<file path="src/rtl/bcd2bin_seq_if.sv">
// rtl/bcd2bin_seq_if.sv - request/response bundle between the digit-entry side and bcd2bin_seq
//
// Purpose: groups the conversion handshake so the requester and the converter
// share one typed connection.
// Parameters: DIGITS (packed BCD digits), BIN_W (unsigned result width).
// Optional feature macro: BCD2BIN_SIGN_EN (adds sign_in, widens bin_out by one bit).
// Signals:
//   start    requester -> converter  request a conversion (taken only when idle)
//   bcd_in   requester -> converter  packed BCD operand, digit 0 in bits [3:0]
//   sign_in  requester -> converter  operand sign, BCD2BIN_SIGN_EN builds only
//   busy     converter -> requester  conversion in progress
//   done     converter -> requester  one-cycle result-valid pulse
//   bin_out  converter -> requester  binary result (two's complement when signed)
//   err      converter -> requester  operand contained a digit above 9
// Modports: master = requester side, slave = converter side.
interface bcd2bin_seq_if #(
  parameter int DIGITS = 4,
  parameter int BIN_W  = 14
);
`ifdef BCD2BIN_SIGN_EN
  localparam int OUT_W = BIN_W + 1;
`else
  localparam int OUT_W = BIN_W;
`endif

  logic                  start;
  logic [4*DIGITS-1:0]   bcd_in;
`ifdef BCD2BIN_SIGN_EN
  logic                  sign_in;
`endif
  logic                  busy;
  logic                  done;
  logic [OUT_W-1:0]      bin_out;
  logic                  err;

`ifdef BCD2BIN_SIGN_EN
  modport master (output start, bcd_in, sign_in, input busy, done, bin_out, err);
  modport slave  (input start, bcd_in, sign_in, output busy, done, bin_out, err);
`else
  modport master (output start, bcd_in, input busy, done, bin_out, err);
  modport slave  (input start, bcd_in, output busy, done, bin_out, err);
`endif

endinterface

</file>
<file path="src/rtl/bcd2bin_seq.sv">
// rtl/bcd2bin_seq.sv - sequential BCD-to-binary converter (reverse double-dabble)
//
// Purpose: converts a packed BCD operand to binary, one right shift plus
// per-digit subtract-3 correction per cycle, then reports the result with a
// one-cycle done pulse.
// Parameters: DIGITS (packed BCD digits, default 4), BIN_W (result width, default 14).
// Optional feature macro: BCD2BIN_SIGN_EN (signed result, bin_out is BIN_W+1 bits).
// Ports:
//   clk    system clock, rising edge
//   reset  synchronous, active-high
//   bus    bcd2bin_seq_if.slave: start/bcd_in(/sign_in) in, busy/done/bin_out/err out

// One BCD digit correction cell: after a right shift a digit that was 10..19
// halved lands on 8..12 and must lose 3; 0..4 is already right. Other codes
// cannot come from valid input and are flushed to 0.
module cond_sub (
  input  logic [3:0] din,
  output logic [3:0] dout
);
  always_comb begin
    dout = 4'd0;
    if (din <= 4'd4) begin
      dout = din;
    end else if ((din >= 4'd8) && (din <= 4'd12)) begin
      dout = din - 4'd3;
    end
  end
endmodule

module bcd2bin_seq #(
  parameter int DIGITS = 4,
  parameter int BIN_W  = 14
) (
  input  logic          clk,
  input  logic          reset,
  bcd2bin_seq_if.slave  bus
);
  localparam int W     = 4 * DIGITS;
  localparam int CNT_W = (W > 2) ? $clog2(W) : 1;
  localparam logic [CNT_W-1:0] CNT_LAST = CNT_W'(W - 1);
`ifdef BCD2BIN_SIGN_EN
  localparam int OUT_W = BIN_W + 1;
`else
  localparam int OUT_W = BIN_W;
`endif

  typedef enum logic [1:0] {
    IDLE  = 2'd0,
    SHIFT = 2'd1,
    DONE  = 2'd2
  } state_t;

  state_t           state;
  state_t           state_next;

  logic [W-1:0]     bcd_reg;
  logic [W-1:0]     bin_reg;
  logic [CNT_W-1:0] cnt;
  logic             err_flag;     // operand rejected; reported at DONE
`ifdef BCD2BIN_SIGN_EN
  logic             sign_reg;
`endif

  logic             done_r;
  logic             err_r;
  logic [OUT_W-1:0] bin_r;

  logic [W-1:0]     bcd_shifted;
  logic [W-1:0]     bcd_fixed;
  logic [W-1:0]     bin_shifted;
  logic [OUT_W-1:0] result;

  logic             digit_bad;
  logic             load;
  logic             reject;
  logic             do_shift;
  logic             finish;

  // Any digit above 9 makes the operand unconvertible.
  always_comb begin
    digit_bad = 1'b0;
    for (int i = 0; i < DIGITS; i++) begin
      if (bus.bcd_in[4*i +: 4] > 4'd9) begin
        digit_bad = 1'b1;
      end
    end
  end

  // Right shift of {bcd_reg, bin_reg}: bcd LSB drops into the bin MSB.
  assign bcd_shifted = {1'b0, bcd_reg[W-1:1]};
  assign bin_shifted = {bcd_reg[0], bin_reg[W-1:1]};

  for (genvar d = 0; d < DIGITS; d++) begin : g_digit
    cond_sub u_cond_sub (
      .din  (bcd_shifted[4*d +: 4]),
      .dout (bcd_fixed[4*d +: 4])
    );
  end

  // Final value presented at DONE; a rejected operand always reports 0.
`ifdef BCD2BIN_SIGN_EN
  logic [OUT_W-1:0] mag;
  assign mag = {1'b0, bin_reg[BIN_W-1:0]};
  always_comb begin
    result = mag;
    if (err_flag) begin
      result = '0;
    end else if (sign_reg && (mag != '0)) begin
      result = -mag;
    end
  end
`else
  always_comb begin
    result = bin_reg[BIN_W-1:0];
    if (err_flag) begin
      result = '0;
    end
  end
`endif

  always_ff @(posedge clk) begin
    if (reset) begin
      state <= IDLE;
    end else begin
      state <= state_next;
    end
  end

  always_comb begin
    state_next = state;
    load       = 1'b0;
    reject     = 1'b0;
    do_shift   = 1'b0;
    finish     = 1'b0;
    case (state)
      IDLE: begin
        if (bus.start) begin
          if (digit_bad) begin
            reject     = 1'b1;
            state_next = DONE;
          end else begin
            load       = 1'b1;
            state_next = SHIFT;
          end
        end
      end
      SHIFT: begin
        do_shift = 1'b1;
        if (cnt == '0) begin
          state_next = DONE;
        end
      end
      DONE: begin
        finish     = 1'b1;
        state_next = IDLE;
      end
      default: begin
        state_next = IDLE;
      end
    endcase
  end

  always_ff @(posedge clk) begin
    if (reset) begin
      bcd_reg  <= '0;
      bin_reg  <= '0;
      cnt      <= '0;
      err_flag <= 1'b0;
`ifdef BCD2BIN_SIGN_EN
      sign_reg <= 1'b0;
`endif
      done_r   <= 1'b0;
      err_r    <= 1'b0;
      bin_r    <= '0;
    end else begin
      done_r <= 1'b0;
      if (load) begin
        bcd_reg  <= bus.bcd_in;
        bin_reg  <= '0;
        cnt      <= CNT_LAST;
        err_flag <= 1'b0;
`ifdef BCD2BIN_SIGN_EN
        sign_reg <= bus.sign_in;
`endif
      end
      if (reject) begin
        err_flag <= 1'b1;
`ifdef BCD2BIN_SIGN_EN
        sign_reg <= bus.sign_in;
`endif
      end
      if (do_shift) begin
        bcd_reg <= bcd_fixed;
        bin_reg <= bin_shifted;
        cnt     <= cnt - 1'b1;
      end
      if (finish) begin
        done_r <= 1'b1;
        err_r  <= err_flag;
        bin_r  <= result;
      end
    end
  end

  assign bus.busy    = (state != IDLE);
  assign bus.done    = done_r;
  assign bus.err     = err_r;
  assign bus.bin_out = bin_r;

endmodule

</file>
<file path="src/flat_wrapper.sv">
// flat-port wrapper written by rule: the top's interface ports become plain ports
module bcd2bin_seq_flat 
#(
  parameter int DIGITS = 4,
  parameter int BIN_W  = 14
)
  (clk, reset, bus_start, bus_bcd_in, bus_busy, bus_done, bus_bin_out, bus_err);
  bcd2bin_seq_if #(.DIGITS(DIGITS), .BIN_W(BIN_W)) bus_i ();
  input  logic clk;
  input  logic reset;
  input wire logic [$bits(bus_i.start)-1:0] bus_start;
  input wire logic [$bits(bus_i.bcd_in)-1:0] bus_bcd_in;
  output wire logic [$bits(bus_i.busy)-1:0] bus_busy;
  output wire logic [$bits(bus_i.done)-1:0] bus_done;
  output wire logic [$bits(bus_i.bin_out)-1:0] bus_bin_out;
  output wire logic [$bits(bus_i.err)-1:0] bus_err;
  assign bus_i.start = bus_start;
  assign bus_i.bcd_in = bus_bcd_in;
  assign bus_busy = bus_i.busy;
  assign bus_done = bus_i.done;
  assign bus_bin_out = bus_i.bin_out;
  assign bus_err = bus_i.err;
  bcd2bin_seq #(.DIGITS(DIGITS), .BIN_W(BIN_W)) u_core (.clk(clk), .reset(reset), .bus(bus_i));
endmodule
</file>
<file path="config.mk">
export PLATFORM = ihp-sg13g2
export DESIGN_NAME = bcd2bin_seq_flat
export DESIGN_NICKNAME = d
export VERILOG_FILES = /design/src/rtl/bcd2bin_seq_if.sv /design/src/rtl/bcd2bin_seq.sv /design/src/flat_wrapper.sv
export SDC_FILE = /design/constraint.sdc
export NUM_CORES = 1
export LEC_CHECK = 0
export ABC_AREA = 1
export BUFFER_PORTS_ARGS = -buffer_cell sg13g2_buf_2
export CAP_MARGIN = 20
export CORE_MARGIN = 20
export CORE_UTILIZATION = 45
export CTS_CLUSTER_DIAMETER = 40
export DETAILED_ROUTE_END_ITERATION = 7
export GPL_TIMING_DRIVEN = 1
export PLACE_DENSITY = 0.75
export SYNTH_ARGS = -nofsm -noshare
export SYNTH_HDL_FRONTEND = slang
export SYNTH_SLANG_ARGS = --single-unit
export TNS_END_PERCENT = 1
</file>
<file path="constraint.sdc">
create_clock -name clk -period 1.2 [get_ports clk]
set_input_delay 0.24 -clock clk [delete_from_list [all_inputs] [get_ports clk]]
set_output_delay 0.24 -clock clk [all_outputs]
set_load 0.005 [all_outputs]
</file>
==> flow_summary.toml, run 1 <==
[run_status]
status = "complete, no violations"

[clock_network]
cts_hold_buffers = 0
cts_tree = "done"
htreeDepth = 3
cts_root_buffer = "buf_4"
clockBufferDepth = 2
postCtsSetupRepairBufs = 0
cts_sinks = 55
clk_pin_slew_ns = 0.05
numCtsBuffers = 9
cts-resized-gates = 0
clk_latency_ns = 0.23

[critical_path]
path_class = "flip-flop to flip-flop"
critPathSlowestCell = "dfrbpq_1"
crit_path_end_kind = "flip-flop"
rr_startpoint = "u_core.state[0]$_SDFFE_PP0P_"
cp.arrival_ns = 1.18
crit_start = "u_core.state[0]$_SDFFE_PP0P_"
reg2reg_depth = 8
critPathLaunchType = "flip-flop"
ff2ff_setup_slack_ns = 0.12
crit_required_ns = 1.30
path_max_fanout = 7
cpPeakStageDelay_ns = 0.22
cp_cell_sequence = "nand2b_1 > nor2b_2 > nand3_1 > buf_4 > buf_2 > inv_1 > nand2_1 > a21oi_1"
path_buf_inv = 3
crit_family = "simple AND/OR/NAND/NOR gates"
r2r-end = "u_core.bcd_reg[15]$_SDFFE_PP0P_"

[yosys]
ys_ff_latch = 55
synthTopCellsByArea = "dfrbpq_1, nand2_1, nor2_1, nand3_1, a21oi_1"
synth_common_cells = "nand2_1, nor2_1, dfrbpq_1, nand3_1, a21oi_1"
synth_top_area_cell = "dfrbpq_1"
ys_types = 21
yosysMostFrequentCell = "nand2_1"
synth_top_cell_area_share = 0.521
syn_inst = 359
synth_area_per_cell_um2 = 14.4
netlist_area_mm2 = 0.00518
ys.flop_type = "dfrbpq_1"
synth-seq-area-share = 0.521
yosys_warnings = 1

[route]
wl_per_cell_um = 19.1
drt_wl_total_um = 9070
drc = 0
drt-initial-drc-count = 152
vias_per_cell = 5.37
antenna_left = 0
firstDrtPassIters = 4
vias = 2547

[timing]
slew_violations = 0
drv_fanout = 0
tightestPinTransition_ns = 0.198
fin_worst_skew_ns = 0.00348
post-route-period-util = 0.898
hold_viol = 0
slew-limit-headroom = 0.921
setup_tns_ns = 0
min_period_ns = 1.08
finalSetupViolations = 0
rsz0062_at_grt = "no"
max_freq_mhz = 928

[die]
die_w_um = 147
initial_core_util = 0.474
die_h_um = 147
ios = 36
core_mm2 = 0.0109
num_tap_cells = 0
die-area_mm2 = 0.0217
rows = 27

[final_layout]
design_area_mm2 = 0.00614
antennaDiodeCount = 0
drive_gt1_frac = 0.122
fillers = 630
nNetsFinal = 494
final_cells = 474
seq_area_mm2 = 0.00269
area_growth_pct = 18.7
multi_input_area_mm2 = 0.00216

[flow_run]
cap_violations = 0

[pwr]
switchingPower_w = 0.000590
power_leakage_nw = 319
p_seq_frac = 0.729
powerDensity_mw_per_mm2 = 573
power_w = 0.00352
power.internal_w = 0.00293
p_comb_frac = 0.081
p_sw_frac = 0.168
clock_power_share = 0.189
ir_worst_vdd_v = 0.00478

[global_route]
grt_max_degree = 9
grt_pass1_wl_um = 15200
antenna_found_initial = 0
grt-ovfl-total = 0
grt_pass1_vias = 2617
grt_usage = 0.0602

[place]
place_hpwl_um = 7050
place_congestion = 0.471
placed_cell_area_mm2 = 0.00601
io_buffer_count = 35
dp.cells = 464

[min_path]
holdPathEnd = "u_core.bin_reg[2]$_SDFFE_PP0P_"
holdPathStages = 2
hp-class = "input pin to flip-flop"
worstHoldStart = "reset"
-- through the flow --
step           hold slack, ns  utilization  setup WS (ns)
2_1_floorplan           0.280            -          0.218
3_3_place_gp            0.289        0.550         0.0710
3_5_place_dp            0.294        0.550         0.0191
4_1_cts                 0.151        0.562          0.117
5_1_grt                 0.148        0.562         0.0201
6_report                0.164        0.562          0.122
-- power groups by stage --
| stage | sequential, W | combinational [W] | clock (W) |
|---|---|---|---|
| floorplan | 0.00260 | 0.000203 | 0 |
| global placement | 0.00260 | 0.000275 | 0 |
| detailed placement | 0.00260 | 0.000280 | 0 |
| CTS | 0.00257 | 0.000283 | 0.000693 |
| global route | 0.00257 | 0.000324 | 0.000749 |
| finish | 0.00257 | 0.000287 | 0.000667 |
-- cell usage in the layout (no fill, tap or decap), drive strengths merged --
cell type / Yosys / routed
nand2: 78 / 78
o21ai: 8 / 8
tiehi: 1 / 55
buf: 20 / 80
a22oi: 18 / 18
nor2: 60 / 60
nand3: 40 / 40
nand2b: 1 / 1
nand3b: 1 / 1
dfrbpq: 55 / 55
a21oi: 32 / 32
nor3: 5 / 5
inv: 23 / 24
nor2b: 17 / 17
-- cell type report --
class                      count  share of cell area
inverter                      23              0.0207
sequential                    55               0.439
clock buffer                   9              0.0213
timing repair buffer          71               0.103
multi-input combinational    260               0.351
clock inverter                 1            0.000886
tie                           55              0.0650
-- logic make-up after synthesis --
logic type,count (synthesis),share of synthesized area
simple gates,202,0.308
compound gates,58,0.108
flops,55,0.521
buf+inv,43,0.0617
other cells,1,0.00140
-- worst reg2reg max path, stage by stage, from the launching register on --
cell,delay [ns]
dfrbpq_1,0.22
nand2b_1,0.13
nor2b_2,0.08
nand3_1,0.13
buf_4,0.12
buf_2,0.10
inv_1,0.05
nand2_1,0.05
a21oi_1,0.08
-- routing by layer --
metal,GRT usage,vias up,wire [µm]
Metal5,0,-,0
Metal4,0,0,346
Metal3,0.0855,57,3510
Metal1,-,1398,-
Metal2,0.165,1092,5210
-- worst max-delay path by stage --
stage,to,cells after the start
global placement,u_core.bcd_reg[15]$_SDFFE_PP0P_,10
CTS,u_core.bcd_reg[15]$_SDFFE_PP0P_,8
global route,u_core.bcd_reg[3]$_SDFFE_PP0P_,8
detailed placement,u_core.bcd_reg[15]$_SDFFE_PP0P_,10
floorplan,u_core.bcd_reg[15]$_SDFFE_PP0P_,8
finish,u_core.bcd_reg[15]$_SDFFE_PP0P_,8
Note: power is estimated with default switching activity, not from simulation.
==> run 2: changes to the inputs <==
--- a/config.mk
+++ b/config.mk
@@ -5,7 +5,6 @@
 export SDC_FILE = /design/constraint.sdc
 export NUM_CORES = 1
 export LEC_CHECK = 0
-export ABC_AREA = 1
 export BUFFER_PORTS_ARGS = -buffer_cell sg13g2_buf_2
 export CAP_MARGIN = 20
 export CORE_MARGIN = 20
@@ -13,7 +12,7 @@
 export CTS_CLUSTER_DIAMETER = 40
 export DETAILED_ROUTE_END_ITERATION = 7
 export GPL_TIMING_DRIVEN = 1
-export PLACE_DENSITY = 0.75
+export PLACE_DENSITY = 0.74
 export SYNTH_ARGS = -nofsm -noshare
 export SYNTH_HDL_FRONTEND = slang
 export SYNTH_SLANG_ARGS = --single-unit
==> flow_summary.toml, run 2 <==
[critical_path]
path_buf_inv = 2
crit_family = "buffers and inverters"
cpPeakStageDelay_ns = 0.22
path_class = "flip-flop to flip-flop"
crit_path_end_kind = "flip-flop"
cp_cell_sequence = "buf_1 > nor2b_2 > buf_4 > nand3b_1 > a21oi_1"
crit_required_ns = 1.31
path_max_fanout = 8
critPathSlowestCell = "dfrbpq_1"
cp.arrival_ns = 1.19
critPathLaunchType = "flip-flop"

[clock_network]
cts_hold_buffers = 0
clk_latency_ns = 0.23
clockBufferDepth = 2
htreeDepth = 3
cts_root_buffer = "buf_4"
numCtsBuffers = 9
postCtsSetupRepairBufs = 0
cts-resized-gates = 0
cts_sinks = 55
cts_tree = "done"
clk_pin_slew_ns = 0.05

[global_route]
grt-ovfl-total = 0
antenna_found_initial = 0
grt_pass1_wl_um = 17000
grt_max_degree = 9
grt_usage = 0.0615
grt_pass1_vias = 2833

[route]
drt_wl_total_um = 10400
antenna_left = 0
wl_metal2_um = 6150
wl_metal4_um = 191
wl_metal3_um = 4020
wl_per_cell_um = 21.7
drc = 0
vias = 2784
firstDrtPassIters = 4
drt-initial-drc-count = 136
vias_per_cell = 5.84

[yosys]
synthTopCellsByArea = "dfrbpq_1, a21oi_1, nand2b_1, nor4_1, a21o_1"
ys_ff_latch = 55
synth_top_area_cell = "dfrbpq_1"
ys.flop_type = "dfrbpq_1"
synth_common_cells = "a21oi_1, dfrbpq_1, nand2b_1, nor4_1, nand2_1"
netlist_area_mm2 = 0.00586
synth_area_per_cell_um2 = 16.3
syn_inst = 360
yosys_warnings = 1
synth_top_cell_area_share = 0.460
synth-seq-area-share = 0.460
ys_types = 32

[die]
rows = 29
die_w_um = 154
num_tap_cells = 0
die_h_um = 154
core_mm2 = 0.0125
initial_core_util = 0.470
ios = 36
die-area_mm2 = 0.0237

[final_layout]
antennaDiodeCount = 0
area_growth_pct = 15.2
nNetsFinal = 497
layout_common_cells = "a21oi_1, dfrbpq_1, tiehi, buf_2, buf_1"
postLayoutCoreUtil = 0.541
drive_gt1_frac = 0.151

[timing]
drv_fanout = 0
max_freq_mhz = 928
tightestPinTransition_ns = 0.241
rsz0062_at_grt = "no"
post-route-period-util = 0.898
fin_worst_skew_ns = 0.00366
min_period_ns = 1.08
slew-limit-headroom = 0.904
hold_viol = 0
holdWs_ns = 0.198
finalSetupViolations = 0
fin_ws_ns = 0.122
slew_violations = 0

[place]
place_congestion = 0.456
dp_slack_ns = -0.0578
place_hpwl_um = 8120
io_buffer_count = 35

[flow_run]
cap_violations = 0

[run_status]
status = "complete, no violations"

[pwr]
power_leakage_nw = 383
power_w = 0.00361
powerDensity_mw_per_mm2 = 535
ir_worst_vdd_v = 0.00454

[min_path]
hp-class = "input pin to flip-flop"
run 2: cell types whose count changed after synthesis, sizes merged, moves of 6 or more:
cell and change:
a21o +18, a21oi +32, buf +13, inv -12
nand2 -52, nand2b +34, nand3 -39, nand3b +17
nor2 -52, nor2b -13, nor4 +32, o21ai +6
run 2: routing by layer:
metal	vias up	track usage	share of wire
Metal1	1523	-	-
Metal2	1212	0.172	0.59
Metal3	49	0.0847	0.39
Metal4	0	0	0.018
Metal5	-	0	0
run 2: where the power goes:
part	total, W	switching [W]	internal (W)
Combinational	0.000371	0.000213	0.000159
Clock	0.000661	0.000381	0.000279
Sequential	0.00257	0.0000384	0.00254
run 2: worst min-delay path: cells and delay by family:
| kind | cells | cell delay, ns |
|---|---|---|
| simple gates | 1 | 0.04 |
| compound gates | 1 | 0.06 |
| buf+inv | 1 | 0.06 |
run 2: cell type report:
class / count / area (µm²)
inverters: 11 / 59.9
tie cells: 55 / 399
fillers: 715 / 5730
multi-input cells: 260 / 2700
clock buffers: 9 / 131
repair buffers: 86 / 755
flip-flops and latches: 55 / 2690
clock inverters: 1 / 5.44
run 2: path summary, 6_finish.rpt:
check | from | endpoint | cells after the start | slack [ns]
setup reg to reg | u_core.state[0]$_SDFFE_PP0P_ | u_core.bus.bin_out[3]$_SDFFE_PP0P_ | 5 | 0.12
setup / recovery | u_core.state[0]$_SDFFE_PP0P_ | u_core.bus.bin_out[3]$_SDFFE_PP0P_ | 5 | 0.12
hold reg to reg | u_core.bus.bin_out[5]$_SDFFE_PP0P_ | u_core.bus.bin_out[5]$_SDFFE_PP0P_ | 2 | 0.30
hold / removal | bus_bcd_in[15] | u_core.bcd_reg[15]$_SDFFE_PP0P_ | 3 | 0.20
run 2: metrics by stage:
stage               instance area [µm²]  instances  setup TNS [ns]
floorplan                          6250        414               0
global placement                   6590        467          -0.107
detailed placement                 6590        467          -0.315
CTS                                6730        477               0
global route                       6740        477               0
finish                             6740        477               0
run 2: cell families (layout without fill, tap and decap cells):
| logic type | count (synthesis) | count (layout) | synth area share |
|---|---|---|---|
| AO/OA/AOI/OAI | 117 | 117 | 0.210 |
| XOR/XNOR | 3 | 3 | 0.00744 |
| buffers and inverters | 44 | 107 | 0.0796 |
| flip-flops | 55 | 55 | 0.460 |
| multiplexers | 2 | 2 | 0.00620 |
| other | 1 | 55 | 0.00124 |
| AND/OR/NAND/NOR | 138 | 138 | 0.236 |
==> run 3: changes to the inputs <==
--- a/config.mk
+++ b/config.mk
@@ -7,12 +7,14 @@
 export LEC_CHECK = 0
 export BUFFER_PORTS_ARGS = -buffer_cell sg13g2_buf_2
 export CAP_MARGIN = 20
+export CELL_PAD_IN_SITES_DETAIL_PLACEMENT = 0
+export CELL_PAD_IN_SITES_GLOBAL_PLACEMENT = 2
 export CORE_MARGIN = 20
-export CORE_UTILIZATION = 45
+export CORE_UTILIZATION = 40
 export CTS_CLUSTER_DIAMETER = 40
 export DETAILED_ROUTE_END_ITERATION = 7
 export GPL_TIMING_DRIVEN = 1
-export PLACE_DENSITY = 0.74
+export PLACE_DENSITY = 0.91
 export SYNTH_ARGS = -nofsm -noshare
 export SYNTH_HDL_FRONTEND = slang
 export SYNTH_SLANG_ARGS = --single-unit
==> flow_summary.toml, run 3 (synthesized netlist as in run 2, its figures left out) <==
[route]
drt_wl_total_um = 10900
drt-initial-drc-count = 142
drc = 0
wl_metal3_um = 4660
vias_per_cell = 5.77
antenna_left = 0
firstDrtPassIters = 6
wl_metal4_um = 128
wl_per_cell_um = 22.3
wl_metal2_um = 6130
vias = 2820

[global_route]
antenna_found_initial = 0
grt-ovfl-total = 0
grt_usage = 0.0588
grt_pass1_vias = 2917
grt_pass1_wl_um = 18100
grt_max_degree = 9

[clock_network]
cts-resized-gates = 0
numCtsBuffers = 9
postCtsSetupRepairBufs = 0
clk_latency_ns = 0.24
cts_sinks = 55
clk_pin_slew_ns = 0.05
cts_tree = "done"
cts_hold_buffers = 0
htreeDepth = 3
clockBufferDepth = 2
cts_root_buffer = "buf_4"

[run_status]
status = "complete, no violations"

[die]
core_mm2 = 0.0141
die_w_um = 161
die_h_um = 161
die-area_mm2 = 0.0259
rows = 31
initial_core_util = 0.415
num_tap_cells = 0
ios = 36

[final_layout]
area_growth_pct = 16.2
fillers = 856
drive_gt1_frac = 0.157
antennaDiodeCount = 0
final_cells = 489
layout_common_cells = "a21oi_1, dfrbpq_1, tiehi, buf_2, buf_1"
postLayoutCoreUtil = 0.482
nNetsFinal = 509

[place]
place_congestion = 0.463
dp.cells = 479
place_hpwl_um = 8370
io_buffer_count = 35

[timing]
post-route-period-util = 0.905
min_period_ns = 1.09
fin_worst_skew_ns = 0.00634
setup_tns_ns = 0
slew-limit-headroom = 0.912
slew_violations = 0
finalSetupViolations = 0
rsz0062_at_grt = "no"
drv_fanout = 0
hold_viol = 0
max_freq_mhz = 921
tightestPinTransition_ns = 0.221

[pwr]
p_seq_frac = 0.712
p_sw_frac = 0.179
p_comb_frac = 0.102
power.internal_w = 0.00297
power_leakage_nw = 479
powerDensity_mw_per_mm2 = 532
ir_worst_vdd_v = 0.00493
power_w = 0.00362
switchingPower_w = 0.000647
clock_power_share = 0.186

[critical_path]
path_max_fanout = 8
crit_required_ns = 1.31
r2r-end = "u_core.bin_reg[12]$_SDFFE_PP0P_"
cp.arrival_ns = 1.19
critPathLaunchType = "flip-flop"
rr_startpoint = "u_core.state[0]$_SDFFE_PP0P_"
reg2reg_depth = 5
path_class = "flip-flop to flip-flop"
crit_path_end_kind = "flip-flop"
ff2ff_setup_slack_ns = 0.11

[min_path]
holdPathEnd = "u_core.bcd_reg[15]$_SDFFE_PP0P_"
holdPathStages = 3
hp-class = "input pin to flip-flop"
worstHoldStart = "bus_bcd_in[15]"

[flow_run]
cap_violations = 0
[run 3: cell count changes in the layout (fill, tap and decap cells not counted)]
cell    before  now
buf_8        3    1
nor4_1      27   28
buf_1       41   46
and2_2       1    0
buf_2       41   50
nor4_2       5    4
and2_1       1    2
[run 3: area by class of cell]
| class | instances | area, µm² | share of cell area |
|---|---|---|---|
| Multi-Input combinational cell | 260 | 2690 | 0.395 |
| Inverter | 11 | 59.9 | 0.00880 |
| Clock buffer | 9 | 131 | 0.0192 |
| Timing Repair Buffer | 98 | 826 | 0.121 |
| Sequential cell | 55 | 2690 | 0.396 |
| Tie cell | 55 | 399 | 0.0587 |
| Clock inverter | 1 | 5.44 | 0.000800 |
[run 3: per-layer routing]
metal | track usage | vias to the layer above | share of wire
Metal1 | - | 1538 | -
Metal4 | 0 | 0 | 0.012
Metal5 | 0 | - | 0
Metal3 | 0.0883 | 29 | 0.43
Metal2 | 0.155 | 1253 | 0.56
[run 3: worst max path at each step]
stage | start | endpoint | slack [ns] | cells after the start
5_1_grt | u_core.state[1]$_SDFFE_PP0P_ | u_core.bcd_reg[2]$_SDFFE_PP0P_ | 0.03 | 5
4_1_cts | u_core.state[0]$_SDFFE_PP0P_ | u_core.bcd_reg[14]$_SDFFE_PP0P_ | 0.11 | 5
3_5_place_dp | bus_bcd_in[9] | u_core.cnt[3]$_SDFFE_PP0P_ | -0.12 | 6
3_3_place_gp | bus_bcd_in[2] | u_core.cnt[3]$_SDFFE_PP0P_ | -0.11 | 6
6_report | u_core.state[0]$_SDFFE_PP0P_ | u_core.bin_reg[12]$_SDFFE_PP0P_ | 0.11 | 5
2_1_floorplan | bus_bcd_in[13] | u_core.bcd_reg[6]$_SDFFE_PP0P_ | 0.18 | 6
[run 3: per-stage QoR]
stage / area (µm²) / setup slack, ns / hold slack (ns)
3_3_place_gp: 6670 / -0.108 / 0.282
6_report: 6800 / 0.114 / 0.190
2_1_floorplan: 6250 / 0.176 / 0.281
4_1_cts: 6800 / 0.106 / 0.183
3_5_place_dp: 6670 / -0.120 / 0.286
5_1_grt: 6800 / 0.0286 / 0.181
[run 3: power by group through the flow]
| stage | sequential, W | combinational, W | clock (W) |
|---|---|---|---|
| finish | 0.00258 | 0.000371 | 0.000672 |
| global route | 0.00258 | 0.000416 | 0.000766 |
| CTS | 0.00257 | 0.000370 | 0.000708 |
| detailed placement | 0.00261 | 0.000368 | 0 |
| global placement | 0.00261 | 0.000363 | 0 |
| floorplan | 0.00260 | 0.000287 | 0 |
[run 3: critical path: stages (launching register included)]
cell,delay (ns)
dfrbpq_1,0.27
nor2b_1,0.15
buf_1,0.14
buf_1,0.20
a22oi_1,0.09
a21oi_1,0.10
